`src/rtl/prism_load_seq_if.sv`:
```
// Host-side command/word stream and PRISM debug write port of the load sequencer.
// The sequencer itself uses the slave modport; the host side uses master.
interface prism_load_seq_if;
  logic        cmd_start;
  logic [5:0]  cmd_base;
  logic [3:0]  cmd_count;
  logic        cmd_autorun;
  logic        cmd_abort;
  logic        irq_clr;
  logic        word_valid;
  logic [31:0] word_data;
  logic        word_ready;
  logic        prism_reset;
  logic        prism_enable;
  logic [5:0]  prism_addr;
  logic        prism_wr;
  logic [31:0] prism_wdata;
  logic        busy;
  logic        done;
  logic        error;
  logic        irq;

  modport master (
    output cmd_start, cmd_base, cmd_count, cmd_autorun, cmd_abort, irq_clr,
    output word_valid, word_data,
    input  word_ready, prism_reset, prism_enable, prism_addr, prism_wr, prism_wdata,
    input  busy, done, error, irq
  );

  modport slave (
    input  cmd_start, cmd_base, cmd_count, cmd_autorun, cmd_abort, irq_clr,
    input  word_valid, word_data,
    output word_ready, prism_reset, prism_enable, prism_addr, prism_wr, prism_wdata,
    output busy, done, error, irq
  );
endinterface

```
`src/rtl/prism_load_seq.sv`:
```
// PRISM configuration sequencer: quiesces PRISM, streams buffered config words into consecutive
// debug addresses, then releases reset and optionally enables the FSM.
module prism_load_seq #(
  parameter int unsigned FIFO_DEPTH    = 4,
  parameter int unsigned SETTLE_CYCLES = 2,
  parameter int unsigned TIMEOUT       = 255
) (
  input logic              clk,
  input logic              rst,
  prism_load_seq_if.slave  bus_io
);
  localparam int unsigned PtrW = (FIFO_DEPTH > 1) ? $clog2(FIFO_DEPTH) : 1;
  localparam int unsigned CntW = PtrW + 1;
  localparam int unsigned SetW = (SETTLE_CYCLES > 1) ? $clog2(SETTLE_CYCLES) : 1;

  typedef enum logic [1:0] {StIdle, StQuiesce, StLoad, StRelease} state_e;

  state_e            state_q, state_d;
  logic [31:0]       mem_q [FIFO_DEPTH];
  logic [PtrW-1:0]   rptr_q, rptr_d, wptr_q, wptr_d;
  logic [CntW-1:0]   occ_q, occ_d;
  logic [4:0]        rem_q, rem_d;
  logic [3:0]        widx_q, widx_d;
  logic              autorun_q, autorun_d;
  logic [SetW-1:0]   settle_q, settle_d;
  logic [7:0]        idle_q, idle_d;
  logic              prism_reset_q, prism_reset_d;
  logic              prism_enable_q, prism_enable_d;
  logic [5:0]        prism_addr_q, prism_addr_d;
  logic              prism_wr_q, prism_wr_d;
  logic [31:0]       prism_wdata_q, prism_wdata_d;
  logic              error_q, error_d;
  logic              irq_q, irq_d;

  logic fifo_empty, fifo_full, word_ready, push, pop, flush, irq_set, abort, settle_done;
  logic unused_base;

  assign unused_base = ^bus_io.cmd_base[1:0];
  assign fifo_empty  = (occ_q == '0);
  assign fifo_full   = (occ_q == CntW'(FIFO_DEPTH));
  assign settle_done = (settle_q == SetW'(SETTLE_CYCLES - 1));
  assign abort       = bus_io.cmd_abort && (state_q != StIdle);

  // Stop accepting once the buffered words already cover every remaining write.
  assign word_ready = ((state_q == StQuiesce) || (state_q == StLoad)) && !fifo_full &&
                      (32'(occ_q) < 32'(rem_q));
  assign push       = bus_io.word_valid && word_ready;

  always_comb begin
    state_d        = state_q;
    rptr_d         = rptr_q;
    wptr_d         = wptr_q;
    occ_d          = occ_q;
    rem_d          = rem_q;
    widx_d         = widx_q;
    autorun_d      = autorun_q;
    settle_d       = settle_q;
    idle_d         = idle_q;
    prism_reset_d  = prism_reset_q;
    prism_enable_d = prism_enable_q;
    prism_addr_d   = prism_addr_q;
    prism_wr_d     = 1'b0;
    prism_wdata_d  = prism_wdata_q;
    error_d        = error_q;
    irq_set        = 1'b0;
    pop            = 1'b0;
    flush          = 1'b0;

    unique case (state_q)
      StIdle: begin
        if (bus_io.cmd_start) begin
          widx_d         = bus_io.cmd_base[5:2];
          rem_d          = (bus_io.cmd_count == 4'd0) ? 5'd16 : {1'b0, bus_io.cmd_count};
          autorun_d      = bus_io.cmd_autorun;
          flush          = 1'b1;
          error_d        = 1'b0;
          prism_enable_d = 1'b0;
          prism_reset_d  = 1'b1;
          settle_d       = '0;
          idle_d         = '0;
          state_d        = StQuiesce;
        end
      end
      StQuiesce: begin
        // The first pop is issued on the last settle cycle so its registered strobe lands
        // in the first LOAD cycle.
        if (settle_done) begin
          state_d = StLoad;
          pop     = !fifo_empty;
        end else begin
          settle_d = settle_q + 1'b1;
        end
      end
      StLoad: begin
        if (rem_q == 5'd0) begin
          state_d        = StRelease;
          prism_reset_d  = 1'b0;
          prism_enable_d = autorun_q;
        end else if (!fifo_empty) begin
          pop = 1'b1;
        end else if (idle_q == 8'(TIMEOUT - 1)) begin
          error_d = 1'b1;
          irq_set = 1'b1;
          flush   = 1'b1;
          state_d = StIdle;
        end else begin
          idle_d = idle_q + 8'd1;
        end
      end
      StRelease: begin
        irq_set = 1'b1;
        state_d = StIdle;
      end
      default: state_d = StIdle;
    endcase

    if (abort) begin
      pop            = 1'b0;
      flush          = 1'b1;
      prism_reset_d  = 1'b1;
      prism_enable_d = 1'b0;
      error_d        = 1'b1;
      irq_set        = 1'b1;
      state_d        = StIdle;
    end

    if (pop) begin
      prism_wr_d    = 1'b1;
      prism_addr_d  = {widx_q, 2'b00};
      prism_wdata_d = mem_q[rptr_q];
      widx_d        = widx_q + 4'd1;
      rem_d         = rem_q - 5'd1;
      idle_d        = '0;
    end

    if (flush) begin
      rptr_d = '0;
      wptr_d = '0;
      occ_d  = '0;
    end else begin
      rptr_d = rptr_q + PtrW'(pop);
      wptr_d = wptr_q + PtrW'(push);
      occ_d  = occ_q + CntW'(push) - CntW'(pop);
    end

    irq_d = (irq_q && !bus_io.irq_clr) || irq_set;
  end

  always_ff @(posedge clk) begin
    if (rst) begin
      state_q        <= StIdle;
      rptr_q         <= '0;
      wptr_q         <= '0;
      occ_q          <= '0;
      rem_q          <= '0;
      widx_q         <= '0;
      autorun_q      <= 1'b0;
      settle_q       <= '0;
      idle_q         <= '0;
      prism_reset_q  <= 1'b0;
      prism_enable_q <= 1'b0;
      prism_addr_q   <= '0;
      prism_wr_q     <= 1'b0;
      prism_wdata_q  <= '0;
      error_q        <= 1'b0;
      irq_q          <= 1'b0;
    end else begin
      state_q        <= state_d;
      rptr_q         <= rptr_d;
      wptr_q         <= wptr_d;
      occ_q          <= occ_d;
      rem_q          <= rem_d;
      widx_q         <= widx_d;
      autorun_q      <= autorun_d;
      settle_q       <= settle_d;
      idle_q         <= idle_d;
      prism_reset_q  <= prism_reset_d;
      prism_enable_q <= prism_enable_d;
      prism_addr_q   <= prism_addr_d;
      prism_wr_q     <= prism_wr_d;
      prism_wdata_q  <= prism_wdata_d;
      error_q        <= error_d;
      irq_q          <= irq_d;
    end
  end

  // Storage needs no reset; occupancy tracking decides what is valid.
  always_ff @(posedge clk) begin
    if (push) begin
      mem_q[wptr_q] <= bus_io.word_data;
    end
  end

  assign bus_io.word_ready   = word_ready;
  assign bus_io.prism_reset  = prism_reset_q;
  assign bus_io.prism_enable = prism_enable_q;
  assign bus_io.prism_addr   = prism_addr_q;
  assign bus_io.prism_wr     = prism_wr_q;
  assign bus_io.prism_wdata  = prism_wdata_q;
  assign bus_io.busy         = (state_q != StIdle);
  assign bus_io.done         = (state_q == StRelease) && !bus_io.cmd_abort;
  assign bus_io.error        = error_q;
  assign bus_io.irq          = irq_q;
endmodule

```
`src/flat_wrapper.sv`:
```
// flat-port wrapper written by rule: the top's interface ports become plain ports
module prism_load_seq_flat 
#(
  parameter int unsigned FIFO_DEPTH    = 4,
  parameter int unsigned SETTLE_CYCLES = 2,
  parameter int unsigned TIMEOUT       = 255
)
  (clk, rst, bus_io_cmd_start, bus_io_cmd_base, bus_io_cmd_count, bus_io_cmd_autorun, bus_io_cmd_abort, bus_io_irq_clr, bus_io_word_valid, bus_io_word_data, bus_io_word_ready, bus_io_prism_reset, bus_io_prism_enable, bus_io_prism_addr, bus_io_prism_wr, bus_io_prism_wdata, bus_io_busy, bus_io_done, bus_io_error, bus_io_irq);
  prism_load_seq_if bus_io_i ();
  input logic clk;
  input logic rst;
  input wire logic [$bits(bus_io_i.cmd_start)-1:0] bus_io_cmd_start;
  input wire logic [$bits(bus_io_i.cmd_base)-1:0] bus_io_cmd_base;
  input wire logic [$bits(bus_io_i.cmd_count)-1:0] bus_io_cmd_count;
  input wire logic [$bits(bus_io_i.cmd_autorun)-1:0] bus_io_cmd_autorun;
  input wire logic [$bits(bus_io_i.cmd_abort)-1:0] bus_io_cmd_abort;
  input wire logic [$bits(bus_io_i.irq_clr)-1:0] bus_io_irq_clr;
  input wire logic [$bits(bus_io_i.word_valid)-1:0] bus_io_word_valid;
  input wire logic [$bits(bus_io_i.word_data)-1:0] bus_io_word_data;
  output wire logic [$bits(bus_io_i.word_ready)-1:0] bus_io_word_ready;
  output wire logic [$bits(bus_io_i.prism_reset)-1:0] bus_io_prism_reset;
  output wire logic [$bits(bus_io_i.prism_enable)-1:0] bus_io_prism_enable;
  output wire logic [$bits(bus_io_i.prism_addr)-1:0] bus_io_prism_addr;
  output wire logic [$bits(bus_io_i.prism_wr)-1:0] bus_io_prism_wr;
  output wire logic [$bits(bus_io_i.prism_wdata)-1:0] bus_io_prism_wdata;
  output wire logic [$bits(bus_io_i.busy)-1:0] bus_io_busy;
  output wire logic [$bits(bus_io_i.done)-1:0] bus_io_done;
  output wire logic [$bits(bus_io_i.error)-1:0] bus_io_error;
  output wire logic [$bits(bus_io_i.irq)-1:0] bus_io_irq;
  assign bus_io_i.cmd_start = bus_io_cmd_start;
  assign bus_io_i.cmd_base = bus_io_cmd_base;
  assign bus_io_i.cmd_count = bus_io_cmd_count;
  assign bus_io_i.cmd_autorun = bus_io_cmd_autorun;
  assign bus_io_i.cmd_abort = bus_io_cmd_abort;
  assign bus_io_i.irq_clr = bus_io_irq_clr;
  assign bus_io_i.word_valid = bus_io_word_valid;
  assign bus_io_i.word_data = bus_io_word_data;
  assign bus_io_word_ready = bus_io_i.word_ready;
  assign bus_io_prism_reset = bus_io_i.prism_reset;
  assign bus_io_prism_enable = bus_io_i.prism_enable;
  assign bus_io_prism_addr = bus_io_i.prism_addr;
  assign bus_io_prism_wr = bus_io_i.prism_wr;
  assign bus_io_prism_wdata = bus_io_i.prism_wdata;
  assign bus_io_busy = bus_io_i.busy;
  assign bus_io_done = bus_io_i.done;
  assign bus_io_error = bus_io_i.error;
  assign bus_io_irq = bus_io_i.irq;
  prism_load_seq #(.FIFO_DEPTH(FIFO_DEPTH), .SETTLE_CYCLES(SETTLE_CYCLES), .TIMEOUT(TIMEOUT)) u_core (.clk(clk), .rst(rst), .bus_io(bus_io_i));
endmodule
```
`config.mk`:
```
export PLATFORM = ihp-sg13g2
export DESIGN_NAME = prism_load_seq_flat
export DESIGN_NICKNAME = d
export VERILOG_FILES = /design/src/rtl/prism_load_seq_if.sv /design/src/rtl/prism_load_seq.sv /design/src/flat_wrapper.sv
export SDC_FILE = /design/constraint.sdc
export NUM_CORES = 1
export LEC_CHECK = 0
export ABC_AREA = 1
export BUFFER_PORTS_ARGS = -buffer_cell sg13g2_buf_4
export CAP_MARGIN = 20
export CORE_UTILIZATION = 55
export CTS_CLUSTER_DIAMETER = 60
export CTS_CLUSTER_SIZE = 5
export DETAILED_ROUTE_END_ITERATION = 12
export GPL_ROUTABILITY_DRIVEN = 0
export GPL_TIMING_DRIVEN = 0
export PLACE_DENSITY_LB_ADDON = 0.08
export SYNTH_ARGS = -nofsm -noshare
export SYNTH_HDL_FRONTEND = slang
export SYNTH_SLANG_ARGS = --single-unit
```
`constraint.sdc`:
```
create_clock -name clk -period 2.5 [get_ports clk]
set_input_delay 0.25 -clock clk [delete_from_list [all_inputs] [get_ports clk]]
set_output_delay 0.25 -clock clk [all_outputs]
set_load 0.01 [all_outputs]
```
==> results of run 1 <==
[registers in the layout (all words and copies together) (netlist names)]
register,count
u_core.settle_done,1
u_core.wptr_q,2
u_core.bus_io.error,1
u_core.rem_q,5
u_core.bus_io.irq,1
u_core.rptr_q,2
u_core.bus_io.prism_addr,4
u_core.bus_io.prism_wr,1
u_core.autorun_q,1
u_core.mem_q,128
u_core.bus_io.prism_wdata,32
u_core.occ_q,3
u_core.bus_io.prism_enable,1
u_core.bus_io.prism_reset,1
u_core.widx_q,4
u_core.state_q,2
u_core.idle_q,8
[placed cells by master (no fill, tap or decap), types with 7 or more instances in the layout]
cell type,count
nand3_1,7
dfrbpq_1,197
a22oi_1,37
buf_1,86
nor2b_1,9
nor2_2,8
nor2_1,34
nand2_1,255
buf_4,105
nand2_2,11
nor3_1,18
buf_16,16
tiehi,197
buf_8,54
o21ai_1,183
a21oi_1,84
inv_1,99
[report_power, final]
part / total, mW / internal [mW] / switching, mW
combinational: 1.09 / 0.463 / 0.631
sequential: 5.07 / 4.91 / 0.165
clock: 2.86 / 1.90 / 0.953
[metrics by stage]
| stage | total power, mW | util, % | hold slack [ns] | instance area (sq um) | cells |
|---|---|---|---|---|---|
| 2_1_floorplan | 5.83 | - | 0.259 | 18300 | 1230 |
| 3_3_place_gp | 6.12 | 66.0 | 0.277 | 19600 | 1319 |
| 3_5_place_dp | 6.19 | 67.4 | 0.280 | 20000 | 1379 |
| 4_1_cts | 9.03 | 72.6 | 0.00319 | 21600 | 1433 |
| 5_1_grt | 9.34 | 72.6 | 0.00519 | 21600 | 1433 |
| 6_report | 9.02 | 72.6 | 0.0202 | 21600 | 1433 |
[routing by layer]
layer   track usage [%]  routed length [um]  share of wire [%]
Metal5           0.0235                  26              0.075
Metal4            0.230                1360                3.9
Metal3             16.2               15100                 44
Metal2             26.9               18200                 52
[kinds of logic (layout without fill, tap and decap cells)]
group | count (synthesis) | count (layout) | share of synthesized area [%]
AO/OA/AOI/OAI | 309 | 309 | 17.1
buffers and inverters | 167 | 370 | 9.00
other | 2 | 199 | 0.0860
XOR/XNOR | 3 | 3 | 0.258
AND/OR/NAND/NOR | 355 | 355 | 16.3
flip-flops | 197 | 197 | 57.2
[layout make-up]
class | instances | share of cell area (%)
Buffer | 65 | 4.33
Sequential cell | 197 | 44.7
Timing Repair Buffer | 149 | 8.01
Tie cell | 199 | 6.70
Multi-Input combinational cell | 667 | 26.4
Clock inverter | 5 | 0.126
Inverter | 102 | 2.71
Clock buffer | 49 | 6.97
[critical path, stage by stage, from the launching register on]
cell and delay [ns]:
dfrbpq_1 0.22, inv_2 0.05, nand2_1 0.10, inv_2 0.06, nand3_1 0.11, nand2_2 0.08, nand2_2 0.12, nor2_1 0.11
buf_2 0.12, buf_1 0.25, buf_4 0.19, buf_1 0.20, nand2_1 0.15, o21ai_1 0.07
[worst paths after layout]
kind	end	slack, ns	cells past startpoint
setup reg to reg	u_core.bus_io.prism_wdata[5]	0.52	13
hold reg to reg	u_core.idle_q[7]	0.29	1
hold / removal	u_core.autorun_q	0.02	2
setup / recovery	u_core.bus_io.prism_wdata[5]	0.52	13
==> results.md, run 1 <==
- Run status: finished, violations left
- Violations in the final reports: max-fanout violations
- Clock root cell: buf_8
- Postcts setup bufs: 0
- IO Port Bufs: 89
- Post-route minimum period: 1.98 ns
- H-tree depth: 5
- Routed Antenna Nets: 0
- Die area: 44200 sq um
- # Taps: 0
- Initial antenna violation count: 0
- Synth area leader: dfrbpq_1
- Setup slack at placement: 0.539 ns
- Hold_buf cts: 0
- Ys flop type: dfrbpq_1
- Slew HR: 86.5%
- Sink Count: 197
- Count of state elements after synthesis: 197
- Unique masters post-synth: 33
- DRT Wirelength: approximately 35000 um
- # diodes: 0
- Max frequency: 0.504 GHz
- Most common cell in the netlist: nand2_1
- Placeable Area: 29700 sq um
- Syn_area_per_cell: 16.3 sq um
- Post-Synthesis Cell Area: approximately 17000 sq um
- IO Pins: 95
- Setup CP Type: flop to flop
- Max Cap Viol: 0
- Max Buffers Root-to-Sink: 3
- RSZ-0062 raised after global routing: no
- Slew @ Worst Pin: 0.338 ns
- Share of layout cells above drive strength 1: between 10 and 15%
- Detailed Route Iter0 Violations: between 400 and 500
- Setup ws final: 0.518 ns
- Drt wl/cell: ~24 um
- Area Growth Syn to Fin: 27.8%
- Max Slew Vio Count: 0
- Area of the multi-input gates: 5700 sq um
- Final hold vios: 0
- Hold_sp: rst
- Largest net degree at the start of global routing: 17
- Drt pass-1 iters: 4
- Inserted Clock Buffers: 49
- Post-DP HPWL: approximately 27000 um
- Final setup violation count: 0
- Initial Utilization: 56.8%
- Max-fanout violation count: 1
- Cell Rows: 45
- CTS tree: built
- GRT Residual Overflow: 0
- Fin nets: around 1500
- Top cells by count, synth: 255 x nand2_1, 197 x dfrbpq_1, 183 x o21ai_1, 94 x inv_1, 84 x a21oi_1
- Aggregate global-route resource usage: 10.5%
- Count of yosys warnings during synthesis: 1
- Crit Path Max Fanout: 8
- Vias in the first global route: 8041
- Final Skew: 0.00439 ns
- Peak supply drop: 7.06 mV
- Post-CTS Resized: 0
- Die width: 210 um
- DR vias: 8039
- Chip Height: 210 um
- Synth top area share: a little under three fifths
- Fillers: 1379
- Period utilization: 79.3%
- Register area share after synthesis: 57.2%
- Critical path launch point type: flop
- Clock-pin slew of the registers on the worst-case setup and hold paths: 0.03 ns
- LEAKAGE: 649 nW
- Critical path endpoint category: flop
- Reg2Reg Launch Point: u_core.state_q[1]
- Req. time, crit path: 2.73 ns
- Data arrival time of the worst path: 2.21 ns
- Cells after Synth: 1033
- Cell Pwr Density: 418 nW/um^2
- Sum Neg Setup Slack: 0 ns
- FF/Latch Area: approximately 9700 sq um
- Clock latency on the worst-skew pair: between 0.3 and 0.4 ns
- DRC: 0
- First-pass GRT wire length: 54500 um
- Crit path from: u_core.state_q[1]
- Vias per cell: 5.61
- Worst Hold Class: input pin to flop
- Top post-synthesis cells by area: dfrbpq_1 57%, nand2_1 11%, o21ai_1 9.8%
Note: power is estimated with default switching activity, not from simulation.
==> inputs of run 2 (changes only) <==
--- a/config.mk
+++ b/config.mk
@@ -8,7 +8,7 @@
 export ABC_AREA = 1
 export BUFFER_PORTS_ARGS = -buffer_cell sg13g2_buf_4
 export CAP_MARGIN = 20
-export CORE_UTILIZATION = 55
+export CORE_UTILIZATION = 53
 export CTS_CLUSTER_DIAMETER = 60
 export CTS_CLUSTER_SIZE = 5
 export DETAILED_ROUTE_END_ITERATION = 12
==> constraint.sdc (replaced) <==
create_clock -name clk -period 1.7 [get_ports clk]
set_input_delay 0.17 -clock clk [delete_from_list [all_inputs] [get_ports clk]]
set_output_delay 0.17 -clock clk [all_outputs]
set_load 0.01 [all_outputs]
==> run 2 against run 1 <==
- the flow still finishes with violations (max-fanout violations)
- sequential power rose by 47%
- setup slack got worse by 0.41 ns
- clock-buffer cell count did not move
- largest power group unchanged
- worst hold slack improved by 0.0077 ns
- final cell count rose by 0.77%
- clock power rose by 47%
- highest routed layer unchanged
- via count fell by 0.72%
- register-to-register slack got worse by 0.41 ns
- non-clock buffer count rose by 11
- clock skew rose by 0.0019 ns
- sequential share of layout area fell by 0.61 points
- die area rose by 3.1%
- critical endpoint is now u_core.bus_io.prism_wdata[22]
==> results.md, run 2 (synthesized netlist as in run 1, its figures left out) <==
- Run status: finished, violations left
- Violations in the final reports: max-fanout violations
- Worst reg2reg path endpoint: u_core.bus_io.prism_wdata[22]
- LEAKAGE: 705 nW (+8.7%)
- Clock-pin slew of the registers on the worst-case setup and hold paths: 0.03 ns (about the same)
- Largest net degree at the start of global routing: 17 (unchanged)
- Area Growth Syn to Fin: 29.6%
- Reg2reg path depth: 10 (-3)
- H-tree depth: 5 (unchanged)
- Global Route Metal2 Usage: 26.1% (-0.82 points)
- Data arrival time of the worst path: 1.83 ns (-0.38 ns)
- Drt pass-1 iters: 4 (unchanged)
- Final Skew: 0.00630 ns (+0.00192 ns)
- Reg2reg setup slack: 0.11 ns (-0.41 ns)
- CTS tree: built
- Max frequency: 0.628 GHz (+25%)
- Slew @ Worst Pin: 0.283 ns (-0.0544 ns)
- Drt wl/cell: 24.3 um (+0.15%)
- Die width: 213 um (+1.6%)
- Hold_sp: bus_io_word_data[29]
- Fin nets: 1490 (+0.74%)
- DR WL Metal3: 15100 um (-0.32%)
- Largest Register: u_core.mem_q
- DR vias: 7981 (-0.72%)
- Clock latency on the worst-skew pair: 0.38 ns (about the same)
- Peak supply drop: 9.40 mV (+33%)
- GRT busiest layer: Metal2
- Initial Utilization: 54.5% (-2.3 points)
- Initial antenna violation count: 0 (unchanged)
- Detailed Route Iter0 Violations: 409 (-9.1%)
- Setup ws final: 0.109 ns (-0.409 ns)
- Chip Height: 213 um (+1.6%)
- Clock root cell: buf_8
- Max Cap Viol: 0 (unchanged)
- Reg2Reg Launch Point: u_core.rptr_q[0]
- Aggregate global-route resource usage: 10.4% (-0.19 points)
- # Taps: 0 (unchanged)
- Crit path cell chain: buf_1, inv_1, buf_1, buf_2, buf_1, buf_1, nand2_1, a22oi_1, nand2_1, o21ai_1
- DRT Metal2 WL: 18700 um (+2.8%)
- Setup CP Type: flop to flop
- Critical path endpoint category: flop
- GRT Metal4 Usage: 0.213% (-0.017 points)
- First-pass GRT wire length: 54700 um (+0.40%)
- Final hold vios: 0 (unchanged)
- Inserted Clock Buffers: 49 (unchanged)
- Final setup violation count: 0 (unchanged)
- Worst Hold Class: input pin to flop
- IO Pins: 95 (unchanged)
- Die area: 45600 sq um (+3.1%)
- Hold Crit Depth: 3 (+1)
- Period utilization: 93.6% (+14 points)
- Share of layout cells above drive strength 1: 17.2% (+2.7 points)
- DRC: 0 (unchanged)
- Commonest non-fill, non-tap cell in the layout: nand2_1
- Total Power: 13.4 mW (+48%)
- Placeable Area: 31000 sq um (+4.2%)
- # diodes: 0 (unchanged)
- Cell Rows: 46 (+2.2%)
- Max-fanout violation count: 1 (unchanged)
- DRT Wirelength: 35000 um (+0.92%)
- Setup slack at placement: -0.262 ns (-0.801 ns)
- Crit-path slowest cell: buf_1
- Max reg flops: 128 (unchanged)
- Most used cell, CP: buf_1
- Routed Antenna Nets: 0 (unchanged)
- Metal3 GRT Util: 16.1% (-0.057 points)
- Post-DP HPWL: 26300 um (-0.95%)
- Worst Hold End: u_core.mem_q[3][29]
- Cell Pwr Density: 611 nW/um^2 (+46%)
- Critical path launch point type: flop
- Vias per cell: 5.53 (-1.5%)
- Crit Path Max Fanout: 8 (unchanged)
- Metal4 Wirelength: 1220 um (-11%)
- Most frequent cells in the layout: 253 x nand2_1, 197 x tiehi, 194 x dfrbpq_1
- IO Port Bufs: 89 (unchanged)
- Post-route minimum period: 1.59 ns (-0.391 ns)
- Max Slew Vio Count: 0 (unchanged)
- Slew HR: 88.7% (+2.2 points)
- Vias in the first global route: 8242 (+2.5%)
- Sink Count: 197 (unchanged)
- Req. time, crit path: 1.94 ns (-0.79 ns)
- CP max stage delay: 0.25 ns (about the same)
- GRT Residual Overflow: 0 (unchanged)
- Max Buffers Root-to-Sink: 3 (unchanged)
[run 2: layout make-up]
cell class	count	area (sq um)
Tie cell	199	1440
Multi-Input combinational cell	667	5710
Clock buffer	49	1500
Timing Repair Buffer	160	2020
Buffer	65	934
Sequential cell	197	9660
Fill cell	1489	9080
Clock inverter	5	27.2
Inverter	102	584
[run 2: worst max path at each step]
stage                                  from                            end  slack [ns]  cells past startpoint
after floorplan           u_core.state_q[1]            u_core.mem_q[0][10]        0.51                     11
after CTS                 u_core.state_q[1]             u_core.mem_q[1][7]       0.005                     13
after global routing        u_core.occ_q[1]            u_core.mem_q[3][27]      -0.003                     17
final                      u_core.rptr_q[0]  u_core.bus_io.prism_wdata[22]        0.11                     10
after global placement    u_core.state_q[1]   u_core.bus_io.prism_wdata[7]        0.22                      9
after detailed placement  u_core.state_q[1]            u_core.mem_q[2][30]       -0.26                     13
[run 2: through the flow]
stage / util [%] / instances / TNS, ns / hold WS, ns / cell area, sq um
after floorplan: - / 1230 / 0 / 0.259 / 18300
after global placement: 63.3 / 1319 / 0 / 0.277 / 19600
after detailed placement: 64.7 / 1379 / -19.87 / 0.281 / 20000
after CTS: 70.0 / 1435 / 0 / 0.00341 / 21700
after global routing: 70.7 / 1444 / -0.00316 / 0.00282 / 21900
final: 70.7 / 1444 / 0 / 0.0278 / 21900
[run 2: layer usage]
layer / share of wire, % / vias up
Metal1: - / 4168
Metal5: 0.11 / -
Metal2: 53 / 3601
Metal4: 3.5 / 8
Metal3: 43 / 204
[run 2: what timing repair did]
item,4_1_cts,5_1_grt
endpoints found under the setup margin,134,134
resized for setup,31,33
pin swaps,0,5
hold buffers,2,0
endpoints found under the hold margin,1,0
cloned,0,0
setup buffers,0,9
[run 2: where the power goes]
part,internal (mW),switching (mW),total (mW)
logic,0.728,0.949,1.68
clock network,2.80,1.41,4.21
registers,7.22,0.251,7.47
[run 2: worst max-delay path, delay by kind of cell (launching register included)]
family	cells	cell delay, ns
compound gates	2	0.21
buf+inv	6	0.89
flops	1	0.16
simple gates	2	0.19
==> inputs of run 3 (changes only) <==
--- a/config.mk
+++ b/config.mk
@@ -5,11 +5,11 @@
 export SDC_FILE = /design/constraint.sdc
 export NUM_CORES = 1
 export LEC_CHECK = 0
-export ABC_AREA = 1
 export BUFFER_PORTS_ARGS = -buffer_cell sg13g2_buf_4
 export CAP_MARGIN = 20
-export CORE_UTILIZATION = 53
-export CTS_CLUSTER_DIAMETER = 60
+export CORE_UTILIZATION = 54
+export CTS_BUF_LIST = sg13g2_buf_4 sg13g2_buf_8
+export CTS_CLUSTER_DIAMETER = 100
 export CTS_CLUSTER_SIZE = 5
 export DETAILED_ROUTE_END_ITERATION = 12
 export GPL_ROUTABILITY_DRIVEN = 0
==> run 3 against run 2 <==
- the run still ends with max-fanout violations unresolved
- first-iteration DRC count fell by 44%
- clock power fell by 19%
- worst hold slack got worse by 0.0052 ns
- final area fell by 4.1%
- synthesized area fell by 3.7%
- combinational power fell by 42%
- critical path depth fell by 4
- global-route usage fell by 1.3 points
- sequential cell count did not move
- setup slack got worse by 0.019 ns
- register-to-register slack got worse by 0.02 ns
- sequential share of layout area rose by 1.9 points
- critical endpoint is now u_core.bus_io.prism_wdata[15]
==> results.md, run 3 <==
- Max Cap Viol: 0 (unchanged)
- Req. time, crit path: 1.89 ns (-0.05 ns)
- Combinational family with the most area after synthesis: multiplexers
- Initial Utilization: 55.3% (+0.77 points)
- Net Sw Frac: 15.5% (-4.1 points)
- Share of layout cells above drive strength 1: 19.7% (+2.5 points)
- Multiplexer share of the synthesized area: 22.2% (+22 points)
- Post-DP HPWL: 21800 um (-17%)
- Sink Count: 197 (unchanged)
- Run status: finished, violations left
- Synth top area share: 59.4% (+2.2 points)
- Slew HR: 82.4% (-6.3 points)
- Register area share after synthesis: 59.4% (+2.2 points)
- Cell Pwr Density: 542 nW/um^2 (-11%)
- Vias in the first global route: 6427 (-22%)
- CTS tree: built
- Top cells by count, synth: 197 x dfrbpq_1, 132 x mux2_1, 42 x a22oi_1, 42 x inv_1, 32 x mux4_1
- RSZ-0062 raised after global routing: yes
- Most common cell in the netlist: dfrbpq_1
- IO Port Bufs: 88 (-1.1%)
- Routed Antenna Nets: 0 (unchanged)
- Setup CP Type: flop to flop
- Fin nets: 1102 (-26%)
- Worst Hold Class: input pin to flop
- Post-synthesis simple-gate area fraction: 6.70% (-9.6 points)
- Post-route insts no fill: 1056 (-27%)
- Max frequency: 0.621 GHz (-1.2%)
- Data arrival time of the worst path: 1.80 ns (-0.03 ns)
- Inserted Clock Buffers: 49 (unchanged)
- Max-fanout violation count: 1 (unchanged)
- Final Skew: 0.00636 ns (+0.0000565 ns)
- Die width: 208 um (-2.3%)
- Part of the power in combinational logic: 8.5% (-4.0 points)
- Detailed Route Iter0 Violations: 229 (-44%)
- Post-Place Cells: 980 (-29%)
- Synth area leader: dfrbpq_1
- Chip Height: 208 um (-2.3%)
- Drt pass-1 iters: 4 (unchanged)
- # Taps: 0 (unchanged)
- Violations in the final reports: max-fanout violations
- Placeable Area: 29400 sq um (-5.1%)
- DR vias: 5869 (-26%)
- Reg power frac: 61.8% (+5.9 points)
- DRT Wirelength: 29200 um (-16%)
- Area of the multi-input gates: 5730 sq um (+0.32%)
- Clock latency on the worst-skew pair: 0.31 ns (-0.07 ns)
- IO Pins: 95 (unchanged)
- Die area: 43500 sq um (-4.6%)
- LEAKAGE: 686 nW (-2.8%)
- Peak supply drop: 5.29 mV (-44%)
- Cell Rows: 45 (-2.2%)
- Clock-pin slew of the registers on the worst-case setup and hold paths: 0.03 ns (about the same)
- H-tree depth: 5 (unchanged)
- Max reg flops: 128 (unchanged)
- Max Slew Vio Count: 0 (unchanged)
- GRT Metal4 Usage: 0% (-0.21 points)
- Xor/xnor cell area share of the yosys netlist: 0.983% (+0.72 points)
- Slew @ Worst Pin: 0.440 ns (+0.157 ns)
- DRC: 0 (unchanged)
- Critical path endpoint category: flop
- First-pass GRT wire length: 44900 um (-18%)
- Vias per cell: 5.56 (+0.56%)
- Most frequent cells in the layout: 197 x tiehi, 195 x dfrbpq_1, 132 x mux2_1
- Final setup violation count: 0 (unchanged)
- Syn_area_per_cell: 24.5 sq um (+50%)
- Commonest non-fill, non-tap cell in the layout: tiehi
- Post-synthesis compound-gate area fraction: 5.18% (-12 points)
- Final hold vios: 0 (unchanged)
- Count of state elements after synthesis: 197 (unchanged)
- Largest net degree at the start of global routing: 17 (unchanged)
- Post-route minimum period: 1.61 ns (+0.0189 ns)
- FF/Latch Area: 9650 sq um (about the same)
- Crit Path Max Fanout: 8 (unchanged)
- GRT busiest layer: Metal2
- Clock root cell: buf_8
- # diodes: 0 (unchanged)
- Post-Synthesis Cell Area: 16200 sq um (-3.7%)
- GRT Residual Overflow: 0 (unchanged)
- Metal3 GRT Util: 14.4% (-1.8 points)
- P_int: 9.62 mW (-11%)
- Drt wl/cell: 27.7 um (+14%)
- Max Buffers Root-to-Sink: 3 (unchanged)
- Largest Register: u_core.mem_q
- Period utilization: 94.7% (+1.1 points)
- Area Growth Syn to Fin: 29.2%
- Ys flop type: dfrbpq_1
- Global Route Metal2 Usage: 22.6% (-3.5 points)
- Critical path launch point type: flop
- Aggregate global-route resource usage: 9.04% (-1.3 points)
- Count of yosys warnings during synthesis: 1 (unchanged)
- Fillers: 1261 (-15%)
- Top post-synthesis cells by area: dfrbpq_1 59%, mux2_1 15%, mux4_1 7.5%
- Clock share of power: 29.7% (-1.8 points)
- WHS: 0.0227 ns (-0.00518 ns)
- Net switching power: 1.76 mW (-33%)
- Cells after Synth: 663 (-36%)
- Initial antenna violation count: 0 (unchanged)
- Unique masters post-synth: 37 (+12%)
run 3: cell count changes in the layout (fill, tap and decap cells not counted), moves of 52 or more:
cell,delta
a21oi_1,-66
inv_1,-52
mux2_1,+132
nand2_1,-233
o21ai_1,-173
run 3: path summary, 6_finish.rpt:
kind,slack [ns],endpoint,depth (start not counted),from
setup / recovery,0.09,u_core.bus_io.prism_wdata[15],6,u_core.rptr_q[0]
hold / removal,0.02,u_core.bus_io.irq,2,rst
setup reg to reg,0.09,u_core.bus_io.prism_wdata[15],6,u_core.rptr_q[0]
hold reg to reg,0.31,u_core.bus_io.irq,2,u_core.bus_io.irq
run 3: per-stage QoR:
stage	setup TNS [ns]	setup slack [ns]	util (%)	instance area [sq um]	power [mW]
finish	0	0.0898	71.4	21000	11.4
global route	-0.0139	-0.0124	71.4	21000	11.7
CTS	0	0.00455	70.5	20700	11.4
detailed placement	-60.80	-0.523	65.3	19200	8.01
global placement	0	0.0368	64.5	19000	7.95
floorplan	0	0.300	-	17700	7.74
run 3: per-layer routing:
| metal | routed length, um | share of wire, % |
|---|---|---|
| Metal5 | 14 | 0.048 |
| Metal4 | 278 | 0.95 |
| Metal3 | 12700 | 43 |
| Metal2 | 16200 | 56 |
run 3: critical path, cell delays in order, from the launching register on:
cell and delay, ns:
dfrbpq_1 0.17, buf_1 0.26, buf_1 0.18, buf_1 0.38
mux4_1 0.34, a22oi_1 0.11, inv_1 0.05
run 3: logic make-up (layout without fill, tap and decap cells):
| logic type | Yosys count | in the layout |
|---|---|---|
| DFF | 197 | 197 |
| muxes | 164 | 164 |
| and+or+nand+nor | 119 | 119 |
| buffers and inverters | 90 | 286 |
| AOI/OAI and AO/OA | 80 | 80 |
| xor gates and xnor gates | 11 | 11 |
| other | 2 | 199 |
run 3: area by class of cell:
class                           instances  share of cell area [%]
Clock buffer                           49                    5.51
Tie cell                              199                    6.88
Multi-Input combinational cell        374                    27.3
Buffer                                 47                    3.30
Clock inverter                          5                   0.130
Inverter                               42                    1.09
Timing Repair Buffer                  143                    9.80
Sequential cell                       197                    46.0
run 3: power groups by stage:
| stage | sequential [mW] | combinational (mW) | clock (mW) |
|---|---|---|---|
| floorplan | 7.02 | 0.721 | 0 |
| global placement | 7.05 | 0.899 | 0 |
| detailed placement | 7.08 | 0.924 | 0 |
| CTS | 7.03 | 0.952 | 3.41 |
| global route | 7.06 | 1.04 | 3.61 |
| finish | 7.03 | 0.968 | 3.39 |
run 3: timing repair:
item                                    in CTS  in global routing
hold buffers                                 0                  0
endpoints found under the setup margin     173                130
pin swaps                                   10                  7
resized for setup                           46                 29
setup buffers                               17                  6
